<file path="src/rtl/instr_prefetch_mem.sv">
// Instruction ROM with a small prefetch queue feeding decode.
// The ROM streams one byte per cycle into the queue. Decode sees the head byte
// and the byte after it, and retires 0, 1 or 2 bytes per cycle. A redirect
// flushes the queue and restarts fetch at the new address.
//
// Handshake: instr_valid / next_valid state how many bytes may be taken. Decode
// reports what it retired on consume. A consume larger than the queued byte
// count is clamped, so the queue never underflows.
module instr_prefetch_mem #(
    parameter int ADDR_W     = 8,
    parameter int DATA_W     = 8,
    parameter int DEPTH      = 256,
    parameter int FIFO_DEPTH = 4,
    parameter logic [ADDR_W-1:0] RESET_PC = '0,
    // ROM image; word i is returned for address i < DEPTH
    parameter logic [DATA_W-1:0] INIT_IMAGE [DEPTH] = '{default: '0},
    localparam int LVL_W = $clog2(FIFO_DEPTH + 1)
) (
    input  logic              clk,
    input  logic              rst_n,
    input  logic [1:0]        consume,
    input  logic              redirect,
    input  logic [ADDR_W-1:0] redirect_pc,
    output logic [DATA_W-1:0] instr,
    output logic [DATA_W-1:0] next_byte,
    output logic              instr_valid,
    output logic              next_valid,
    output logic [ADDR_W-1:0] instr_pc,
    output logic [LVL_W-1:0]  level
);

    localparam int PTR_W = $clog2(FIFO_DEPTH);

    // Pointer add modulo FIFO_DEPTH; n never exceeds FIFO_DEPTH here
    function automatic logic [PTR_W-1:0] ptr_add(input logic [PTR_W-1:0] p,
                                                 input logic [LVL_W-1:0] n);
        int s;
        s = int'(p) + int'(n);
        if (s >= FIFO_DEPTH) s = s - FIFO_DEPTH;
        return s[PTR_W-1:0];
    endfunction

    logic [DATA_W-1:0] fifo_q [FIFO_DEPTH];
    logic [PTR_W-1:0]  head_q, head_d;
    logic [LVL_W-1:0]  level_q, level_d;
    logic [ADDR_W-1:0] instr_pc_q, instr_pc_d;
    logic [ADDR_W-1:0] fetch_pc_q, fetch_pc_d;
    logic [ADDR_W-1:0] rd_addr_q, rd_addr_d;
    logic              rd_pend_q, rd_pend_d;

    logic [DATA_W-1:0] rom_rdata;
    logic [LVL_W-1:0]  eff;
    logic [PTR_W-1:0]  tail;
    logic              issue;
    logic              push;

    // ROM read port: address was registered on issue, data is used this cycle
    always_comb begin
        rom_rdata = '0;
        if (int'(rd_addr_q) < DEPTH) rom_rdata = INIT_IMAGE[rd_addr_q];
    end

    // Next-state: pop clamp, issue decision, redirect override
    always_comb begin
        eff        = (LVL_W'(consume) > level_q) ? level_q : LVL_W'(consume);
        push       = rd_pend_q && !redirect;
        tail       = ptr_add(head_q, level_q);
        issue      = !redirect && ((int'(level_q) + int'(rd_pend_q)) < FIFO_DEPTH);
        level_d    = level_q + LVL_W'(rd_pend_q) - eff;
        head_d     = ptr_add(head_q, eff);
        instr_pc_d = instr_pc_q + ADDR_W'(eff);
        fetch_pc_d = fetch_pc_q;
        rd_addr_d  = rd_addr_q;
        rd_pend_d  = issue;
        if (issue) begin
            fetch_pc_d = fetch_pc_q + 1'b1;
            rd_addr_d  = fetch_pc_q;
        end
        if (redirect) begin
            // Flush queue and in-flight byte, fetch the target right away
            level_d    = '0;
            head_d     = head_q;
            instr_pc_d = redirect_pc;
            rd_addr_d  = redirect_pc;
            rd_pend_d  = 1'b1;
            fetch_pc_d = redirect_pc + 1'b1;
        end
    end

    // Queue control and fetch state registers
    always_ff @(posedge clk or negedge rst_n) begin
        if (!rst_n) begin
            head_q     <= '0;
            level_q    <= '0;
            instr_pc_q <= RESET_PC;
            fetch_pc_q <= RESET_PC;
            rd_addr_q  <= RESET_PC;
            rd_pend_q  <= 1'b0;
        end else begin
            head_q     <= head_d;
            level_q    <= level_d;
            instr_pc_q <= instr_pc_d;
            fetch_pc_q <= fetch_pc_d;
            rd_addr_q  <= rd_addr_d;
            rd_pend_q  <= rd_pend_d;
        end
    end

    // Queue storage; contents are gated by level so no reset is needed
    always_ff @(posedge clk) begin
        if (push) fifo_q[tail] <= rom_rdata;
    end

    // Outputs decoded from registered queue state
    always_comb begin
        instr       = '0;
        next_byte   = '0;
        instr_valid = (level_q >= LVL_W'(1));
        next_valid  = (level_q >= LVL_W'(2));
        if (instr_valid) instr = fifo_q[head_q];
        if (next_valid)  next_byte = fifo_q[ptr_add(head_q, LVL_W'(1))];
        instr_pc    = instr_pc_q;
        level       = level_q;
    end

endmodule

</file>
<file path="config.mk">
export PLATFORM = asap7
export DESIGN_NAME = instr_prefetch_mem
export DESIGN_NICKNAME = d
export VERILOG_FILES = /design/src/rtl/instr_prefetch_mem.sv
export SDC_FILE = /design/constraint.sdc
export NUM_CORES = 1
export LEC_CHECK = 0
export ABC_AREA = 1
export CAP_MARGIN = 20
export CORE_MARGIN = 3
export CORE_UTILIZATION = 60
export CORNER = BC
export CTS_CLUSTER_DIAMETER = 40
export DETAILED_ROUTE_END_ITERATION = 10
export DONT_BUFFER_PORTS = 1
export GPL_ROUTABILITY_DRIVEN = 0
export GPL_TIMING_DRIVEN = 0
export PLACE_DENSITY_LB_ADDON = 0.12
export SETUP_SLACK_MARGIN = 50.0
export SLEW_MARGIN = 20
export SYNTH_ARGS = -nofsm -noshare
export SYNTH_HDL_FRONTEND = slang
export SYNTH_SLANG_ARGS = --single-unit
</file>
<file path="constraint.sdc">
# times in ps, capacitances in fF
create_clock -name clk -period 310 [get_ports clk]
set_clock_uncertainty 5 [all_clocks]
set_input_delay 62 -clock clk [delete_from_list [all_inputs] [get_ports clk]]
set_output_delay 62 -clock clk [all_outputs]
set_load 1 [all_outputs]
</file>
==> impl_metrics.py, run 1 <==
metrics = {
    "drt": {
        "firstDrtPassIters": 3,
        "vias_per_cell": 4.89,
        "vias": 876,
        "ant_nets": 0,
        "drt_iter0_drc": 1,
        "wl_um": 311,
        "routedWlPerCell_um": 1.74,
        "drc": 0,
    },
    "min_path": {
        "hold_class": "in2async",
    },
    "die": {
        "dieArea_um2": 114,
        "fp.dieH_um": 10.7,
        "die-width_um": 10.7,
        "start_util": 0.658,
        "boundaryPins": 42,
        "rows": 16,
        "core-area_um2": 19.8,
    },
    "worst_setup_path": {
        "path_cells": "OAI21x1 > NOR2x2 > INVx2 > NAND2x1 > NOR2x1 > FAx1 > NOR2x2 > NAND2x2 > NOR2x2 > NAND2x1 > NOR2x1 > AND2x2 > OAI21x1",
        "cpMaxStageDelayCell": "DFFASRHQNx1",
        "crit_top_cell": "NOR2x2",
        "worst-path-max-fanout": 4,
        "start_kind": "register",
        "crit_type": "reg2reg",
        "max_stage_delay_ps": 54,
        "cp.required_ps": 321,
        "crit_family": "simple AND/OR/NAND/NOR gates",
        "arrival_ps": 268,
        "critPathBufInv": 1,
        "endpoint_kind": "register",
    },
    "synth": {
        "synth-main-ff-cell": "DFFASRHQNx1",
        "synth_xor_area_frac": 0.0369,
        "synthTopCellsByArea": "DFFASRHQNx1, BUFx2, NAND2x1",
        "synth_comb_area_leader": "simple AND/OR/NAND/NOR gates",
        "syn_inst": 104,
        "synthSimpleGateAreaFrac": 0.261,
        "yosysWarnings": 1,
        "ys_types": 24,
        "synth_seq_cells": 12,
        "yosysTopAreaCell": "DFFASRHQNx1",
        "synth_fa_ha_area_frac": 0.0313,
        "synth_compound_area_frac": 0.156,
        "avgSynthCellArea_um2": 0.125,
        "ys_seq_area_frac": 0.349,
        "synth.top_cell.area_share": 0.349,
        "async_flop_share": 1.00,
        "synthesis.area_um2": 13.0,
    },
    "power_and_ir_drop": {
        "power.leakage_nw": 8.79,
        "ir_drop_v": 0.00875,
        "p_per_area_nw_per_um2": 20900,
    },
    "global_routing": {
        "grtUsageTotal": 0.0324,
        "overflow": 0,
        "first_global_vias": 833,
        "grt_max_degree": 13,
        "grt_pass1_wl_um": 448,
    },
    "layout": {
        "seq_area_um2": 4.55,
        "multi_input_area_um2": 6.34,
        "drive_above_1_share": 0.367,
        "stdcell_area_um2": 16.6,
        "nNetsFinal": 164,
        "layout_common_cells": "BUFx2, TIELOx1, INVx1, BUFx3",
        "post-route-util": 0.835,
        "num_antenna_cells": 0,
        "syn2layout_area_growth_pct": 26.9,
        "layout_commonest_cell": "BUFx2",
        "filler_cell_count": 105,
    },
    "timing": {
        "setup_slack_ps": 53.0,
        "finalMaxSlewViolations": 0,
        "setup_viol": 0,
        "finalHoldViolCount": 0,
        "finalCritPeriodShare": 0.829,
        "fin_setup_tns_ps": 0,
        "min_period_ps": 257,
        "slew_headroom": 0.844,
        "tightest_slew_ps": 49.8,
        "max_freq_mhz": 3890,
        "rsz0062_at_grt": "true",
    },
    "placed_design": {
        "hpwl_um": 267,
        "post-place-ws_ps": 20.0,
        "port_buffers": 0,
        "placed_area_um2": 15.1,
    },
    "clock_network": {
        "cts_tree": "built",
        "clk_pin_slew_ps": 15,
        "max-clock-path-buffers": 2,
        "cts_num_sinks": 12,
        "clock_latency_ps": 30,
        "numCtsBuffers": 3,
        "htree_levels": 1,
        "clockRootBuffer": "BUFx2",
    },
    "run": {
        "maxCapViolations": 0,
    },
    "status": {
        "status": "finished, final reports clean",
    },
}
## metal layers
metal / GRT usage / part of all wire / vias to the layer above / routed length (µm)
M7: 0 / 0 / - / 0
M3: 0.0499 / 0.38 / 65 / 118
M1: - / - / 355 / -
M6: 0 / 0 / 0 / 0
M2: 0.0480 / 0.26 / 432 / 81
M5: 0.0244 / 0.13 / 0 / 39
M4: 0.0431 / 0.23 / 24 / 71
## state kept, by name, summed over array words and instances (netlist names)
signal / flops
instr_pc: 8
level: 3
rd_pend_q: 1
## cells in the mapped netlist, types with 2 or more instances
| cell type | instances |
|---|---|
| NOR2x1 | 8 |
| AND2x2 | 5 |
| AO21x1 | 6 |
| AOI21x1 | 2 |
| XOR2x2 | 3 |
| INVx1 | 14 |
| BUFx2 | 17 |
| INVx2 | 2 |
| FAx1 | 2 |
| NOR2x2 | 3 |
| OA21x2 | 2 |
| NAND2x1 | 10 |
| AO22x1 | 2 |
| DFFASRHQNx1 | 12 |
| OAI21x1 | 7 |
## what timing repair did
action                                  4_1_cts  5_1_grt
resized for setup                             0        0
setup buffers                                 8        6
pin swaps                                     7        4
hold buffers                                  0        0
endpoints found under the setup margin        3        2
## cell families after synthesis
kind of cell    after synthesis
xor+xnor                      3
simple gates                 32
other cells                   2
compound gates               19
fa+ha+maj                     2
flops                        12
buf+inv                      34
## report_power, final
part	switching [mW]	internal (mW)	leakage, nW
Clock	0.0182	0.0131	0.130
Sequential	0.0212	0.0750	1.39
Combinational	0.109	0.110	7.27
## per-stage QoR
| step | cells | hold WS [ps] | power [mW] |
|---|---|---|---|
| after floorplan | 130 | 40.1 | 0.263 |
| after global placement | 162 | 40.6 | 0.276 |
| after detailed placement | 162 | 40.6 | 0.278 |
| after CTS | 173 | 6.86 | 0.333 |
| after global routing | 179 | 5.13 | 0.362 |
| final | 179 | 6.94 | 0.347 |
## cell type report
type,count,share of cell area
tie cells,28,0.0739
well taps,32,0.0563
clock buffers,3,0.0132
flip-flops and latches,12,0.275
inverters,17,0.0502
plain buffers,17,0.0748
repair buffers,14,0.0739
multi-input cells,56,0.383
## final timing paths
path / cells past startpoint / slack (ps) / start / endpoint
worst max-delay path: 13 / 53 / level[2]$_DFF_PN0_ / instr_pc[7]$_DFF_PN0_
worst min-delay path: 0 / 7 / rst_n / level[2]$_DFF_PN0_
worst max register to register: 13 / 53 / level[2]$_DFF_PN0_ / instr_pc[7]$_DFF_PN0_
worst min register to register: 3 / 51 / instr_pc[7]$_DFF_PN0_ / instr_pc[7]$_DFF_PN0_
max in group asynchronous: 0 / 281 / rst_n / level[0]$_DFF_PN0_
min in group clk: 2 / 25 / redirect_pc[7] / instr_pc[7]$_DFF_PN0_
Note: power is estimated with default switching activity, not from simulation.
==> inputs of run 2 (changes only) <==
--- a/config.mk
+++ b/config.mk
@@ -8,7 +8,7 @@
 export ABC_AREA = 1
 export CAP_MARGIN = 20
 export CORE_MARGIN = 3
-export CORE_UTILIZATION = 60
+export CORE_UTILIZATION = 55
 export CORNER = BC
 export CTS_CLUSTER_DIAMETER = 40
 export DETAILED_ROUTE_END_ITERATION = 10
==> constraint.sdc (replaced) <==
# times in ps, capacitances in fF
create_clock -name clk -period 213 [get_ports clk]
set_clock_uncertainty 5 [all_clocks]
set_input_delay 42.6 -clock clk [delete_from_list [all_inputs] [get_ports clk]]
set_output_delay 42.6 -clock clk [all_outputs]
set_load 1 [all_outputs]
==> run 2 against run 1 <==
  * The flow now finishes with violations (setup timing)
  * Clock power up 120%
  * First-iteration DRC count grew to 23 times the previous value
  * Sequential power up 46%
  * Wire length is 7.7% higher
  * Core utilization shrank 4.8 points
  * Worst setup slack got worse by 100 ps
  * Non-clock buffer count increased by 5
  * Register-to-register slack got worse by 100 ps
  * Clock-buffer cell count grew 1
  * Final cell count up 4.5%
  * Critical path type unchanged
==> impl_metrics.py, run 2 (synthesis results as in run 1) <==
metrics = {
    "status": {
        "status": "finished with violations",
        "violations": "setup timing",
    },
    "die": {
        "core-area_um2": 22.1,
        "start_util": 0.592,
        "dieArea_um2": 118,
        "rows": 17,
        "boundaryPins": 42,
        "die-width_um": 10.9,
        "fp.dieH_um": 10.9,
    },
    "layout": {
        "multi_input_area_um2": 6.40,
        "stdcell_area_um2": 17.4,
        "layout_commonest_cell": "BUFx2",
        "seq_area_um2": 4.55,
        "syn2layout_area_growth_pct": 33.1,
        "largest_register_ffs": 8,
        "filler_cell_count": 105,
        "num_antenna_cells": 0,
        "nNetsFinal": 169,
        "drive_above_1_share": 0.405,
        "fin_cells": 187,
        "layout_common_cells": "BUFx2, BUFx3, TIELOx1",
    },
    "drt": {
        "drt_iter0_drc": 23,
        "vias_per_cell": 5.11,
        "vias": 956,
        "wl_m4_um": 50,
        "ant_nets": 0,
        "wl_um": 335,
        "wl_m3_um": 146,
        "routedWlPerCell_um": 1.79,
        "wirelength_m2_um": 99,
        "top_layer": "M5",
        "firstDrtPassIters": 2,
        "drc": 0,
    },
    "clock_network": {
        "clk_pin_slew_ps": 18,
        "cts_num_sinks": 12,
        "clockRootBuffer": "BUFx2",
        "max-clock-path-buffers": 2,
        "clock_latency_ps": 31,
        "cts_tree": "built",
        "numCtsBuffers": 3,
        "htree_levels": 1,
    },
    "timing": {
        "rsz0062_at_grt": "true",
        "setup_viol": 7,
        "min_period_ps": 260,
        "setup_slack_ps": -47.2,
        "finalHoldViolCount": 0,
        "slew_headroom": 0.838,
        "finalCritPeriodShare": 1.22,
        "tightest_slew_ps": 51.9,
        "finalMaxSlewViolations": 0,
        "fin_setup_tns_ps": -203,
        "max_freq_mhz": 3840,
        "fin_hold_ws_ps": 3.72,
    },
    "worst_setup_path": {
        "arrival_ps": 273,
        "path_cells": "OAI21x1 > NOR2x2 > INVx2 > NAND2x1 > NOR2x1 > FAx1 > NOR2x2 > NAND2x2 > NOR2x2 > BUFx3 > XOR2x2 > AO21x1",
        "endpoint_kind": "register",
        "critPathBufInv": 2,
        "reg2reg_from": "level[2]$_DFF_PN0_",
        "cp.required_ps": 226,
        "crit_family": "simple AND/OR/NAND/NOR gates",
        "max_stage_delay_ps": 55,
        "cpMaxStageDelayCell": "DFFASRHQNx1",
        "crit_start": "level[2]$_DFF_PN0_",
        "start_kind": "register",
        "worst-path-max-fanout": 4,
        "crit_top_cell": "NOR2x2",
        "crit_type": "reg2reg",
    },
    "power_and_ir_drop": {
        "p_total_mw": 0.556,
        "p_per_area_nw_per_um2": 32000,
        "ir_drop_v": 0.0125,
        "power.leakage_nw": 9.63,
    },
    "global_routing": {
        "grt_max_degree": 13,
        "grtUsageTotal": 0.0344,
        "overflow": 0,
        "grt_pass1_wl_um": 503,
        "first_global_vias": 944,
    },
    "min_path": {
        "min_from": "redirect_pc[6]",
        "hold_class": "in2reg",
    },
    "placed_design": {
        "placed_area_um2": 15.2,
        "port_buffers": 0,
        "dp.cells": 164,
        "hpwl_um": 280,
    },
    "run": {
        "maxCapViolations": 0,
    },
}
run 2: worst register-to-register path, delay by kind of cell, from the launching register on:
kind / cells / stage delay [ps]
AO/OA/AOI/OAI: 2 / 30
AND/OR/NAND/NOR: 6 / 81
flip-flops: 1 / 55
buffers and inverters: 2 / 24
XOR/XNOR: 1 / 23
adder cells (fa/ha/maj): 1 / 31
run 2: power breakdown:
part | switching [mW] | internal (mW)
sequential | 0.0310 | 0.109
clock | 0.0295 | 0.0399
combinational | 0.171 | 0.176
total | 0.232 | 0.325
run 2: final cells by class:
type / count / share of cell area
plain buffers: 17 / 0.0714
inverters: 17 / 0.0495
repair buffers: 19 / 0.0982
well taps: 34 / 0.0571
multi-input cells: 56 / 0.369
tie cells: 28 / 0.0705
flip-flops and latches: 12 / 0.262
clock buffers: 4 / 0.0227
run 2: path summary, 6_finish.rpt:
check	slack, ps	depth (start not counted)	to
max	-47	12	instr_pc[5]$_DFF_PN0_
min	4	2	instr_pc[6]$_DFF_PN0_
max reg2reg	-47	12	instr_pc[5]$_DFF_PN0_
max in group asynchronous	185	1	level[1]$_DFF_PN0_
min reg2reg	51	3	instr_pc[7]$_DFF_PN0_
min in group asynchronous	7	1	rd_pend_q$_DFF_PN0_
run 2: through the flow:
stage / util / setup slack (ps)
finish: 0.787 / -47.2
global route: 0.787 / -55.3
CTS: 0.765 / -46.7
detailed placement: 0.688 / -77.9
global placement: 0.688 / -74.0
floorplan: - / -60.0
run 2: timing repair:
item                                   in CTS  in global routing
setup buffers                              13                  5
hold buffers                                1                  0
setup endpoints to repair                  12                 13
resized for setup                           3                  1
endpoints found under the hold margin      12                  0
pin swaps                                  13                  9
run 2: metal layers:
metal / vias to the layer above / track usage
M1: 365 / -
M2: 493 / 0.0568
M3: 74 / 0.0630
M4: 24 / 0.0274
M5: 0 / 0.0233
M6: 0 / 0
M7: - / 0
==> inputs of run 3 (changes only) <==
--- a/config.mk
+++ b/config.mk
@@ -16,6 +16,7 @@
 export GPL_ROUTABILITY_DRIVEN = 0
 export GPL_TIMING_DRIVEN = 0
 export PLACE_DENSITY_LB_ADDON = 0.12
+export RECOVER_POWER = 100
 export SETUP_SLACK_MARGIN = 50.0
 export SLEW_MARGIN = 20
 export SYNTH_ARGS = -nofsm -noshare
==> run 3 against run 2 <==
  * The flow still finishes with violations (setup timing)
  * Sequential share of layout area grew 0.11 points
  * Largest power group unchanged
  * Via count down 0.10%
  * Critical path depth did not move
  * Die area stayed put
  * Worst hold slack did not move
  * Global-route usage unchanged
  * Clock power barely moved
  * Clock-buffer cell count stayed put
  * Largest cell class unchanged
==> impl_metrics.py, run 3 (synthesis results as in run 1) <==
metrics = {
    "status": {
        "status": "finished with violations",
        "violations": "setup timing",
    },
    "placed_design": {
        "dp.cells": 164,
        "hpwl_um": 280,
        "port_buffers": 0,
        "post-place-ws_ps": -77.9,
        "placed_area_um2": 15.2,
    },
    "timing": {
        "fin_setup_tns_ps": -207,
        "setup_slack_ps": -47.2,
        "slew_headroom": 0.838,
        "finalMaxSlewViolations": 0,
        "finalCritPeriodShare": 1.22,
        "min_period_ps": 260,
        "fin_hold_ws_ps": 3.72,
        "finalHoldViolCount": 0,
        "rsz0062_at_grt": "true",
        "tightest_slew_ps": 51.9,
        "setup_viol": 7,
        "max_freq_mhz": 3840,
    },
    "layout": {
        "filler_cell_count": 106,
        "fin_cells": 187,
        "syn2layout_area_growth_pct": 32.5,
        "nNetsFinal": 169,
        "post-route-util": 0.784,
        "drive_above_1_share": 0.405,
        "num_antenna_cells": 0,
        "stdcell_area_um2": 17.3,
        "layout_common_cells": "BUFx2, TIELOx1, BUFx3",
        "largest_register_ffs": 8,
        "layout_commonest_cell": "BUFx2",
    },
    "die": {
        "start_util": 0.592,
        "dieArea_um2": 118,
        "boundaryPins": 42,
        "core-area_um2": 22.1,
        "fp.dieH_um": 10.9,
        "rows": 17,
        "die-width_um": 10.9,
    },
    "clock_network": {
        "max-clock-path-buffers": 2,
        "clockRootBuffer": "BUFx2",
        "htree_levels": 1,
        "cts_num_sinks": 12,
        "clk_pin_slew_ps": 18,
        "cts_tree": "built",
        "numCtsBuffers": 3,
        "clock_latency_ps": 31,
    },
    "worst_setup_path": {
        "worst-path-max-fanout": 4,
        "endpoint_kind": "register",
        "cp.required_ps": 226,
        "arrival_ps": 273,
        "crit_type": "reg2reg",
        "start_kind": "register",
    },
    "drt": {
        "wl_m3_um": 146,
        "wl_m4_um": 50,
        "drc": 0,
        "vias": 955,
        "ant_nets": 0,
        "drt_iter0_drc": 23,
        "wirelength_m2_um": 99,
        "wl_um": 335,
        "firstDrtPassIters": 2,
        "vias_per_cell": 5.11,
        "routedWlPerCell_um": 1.79,
    },
    "global_routing": {
        "grt_pass1_wl_um": 503,
        "grt_max_degree": 13,
        "overflow": 0,
        "first_global_vias": 944,
        "grtUsageTotal": 0.0344,
    },
    "min_path": {
        "hold_class": "in2reg",
    },
    "power_and_ir_drop": {
        "power.leakage_nw": 9.48,
        "p_total_mw": 0.549,
        "p_per_area_nw_per_um2": 31800,
        "ir_drop_v": 0.0125,
    },
    "run": {
        "maxCapViolations": 0,
    },
}
[run 3: changes by cell type in the layout (fill, tap and decap cells not counted)]
| cell | before | now |
|---|---|---|
| AND2x4 | 1 | 0 |
| BUFx3 | 17 | 16 |
| BUFx2 | 21 | 22 |
| AND2x2 | 5 | 6 |
[run 3: area by class of cell]
type / count / area (µm²) / share of cell area
plain buffers: 17 / 1.24 / 0.0717
multi-input cells: 56 / 6.34 / 0.367
repair buffers: 19 / 1.69 / 0.0978
flip-flops and latches: 12 / 4.55 / 0.263
clock buffers: 4 / 0.394 / 0.0228
tie cells: 28 / 1.22 / 0.0708
well taps: 34 / 0.991 / 0.0573
inverters: 17 / 0.860 / 0.0497
[run 3: worst paths after layout]
kind	start	to	slack, ps	cells after the start
setup / recovery	level[2]$_DFF_PN0_	instr_pc[5]$_DFF_PN0_	-47	12
hold / removal	redirect_pc[6]	instr_pc[6]$_DFF_PN0_	4	2
setup reg to reg	level[2]$_DFF_PN0_	instr_pc[5]$_DFF_PN0_	-47	12
hold reg to reg	instr_pc[7]$_DFF_PN0_	instr_pc[7]$_DFF_PN0_	51	3
max in group asynchronous	rst_n	level[1]$_DFF_PN0_	185	1
min in group asynchronous	rst_n	rd_pend_q$_DFF_PN0_	7	1
[run 3: critical path, stage by stage (launching register included)]
cell	delay [ps]
DFFASRHQNx1	55
OAI21x1	17
NOR2x2	11
INVx2	7
NAND2x1	12
NOR2x1	12
FAx1	31
NOR2x2	16
NAND2x2	15
NOR2x2	13
BUFx3	17
XOR2x2	23
AO21x1	13
[run 3: where the power goes]
| part | total (mW) | internal, mW | switching, mW | leakage (nW) |
|---|---|---|---|---|
| combinational | 0.340 | 0.170 | 0.170 | 7.81 |
| clock | 0.0694 | 0.0399 | 0.0295 | 0.283 |
| sequential | 0.140 | 0.109 | 0.0310 | 1.39 |
| total | 0.549 | 0.319 | 0.230 | 9.48 |
[run 3: layer usage]
metal  share of wire  global-route usage  vias up
M1                 -                   -      365
M2              0.30              0.0568      496
M3              0.44              0.0630       70
M4              0.15              0.0274       24
M5              0.12              0.0233        0
M6                 0                   0        0
M7                 0                   0        -
[run 3: timing repair]
action / CTS / global route
hold buffers: 1 / 0
setup buffers: 13 / 5
setup endpoints to repair: 12 / 13
pin swaps: 13 / 9
hold endpoints to repair: 12 / 0
gates resized for setup: 3 / 1
cloned: 0 / 0
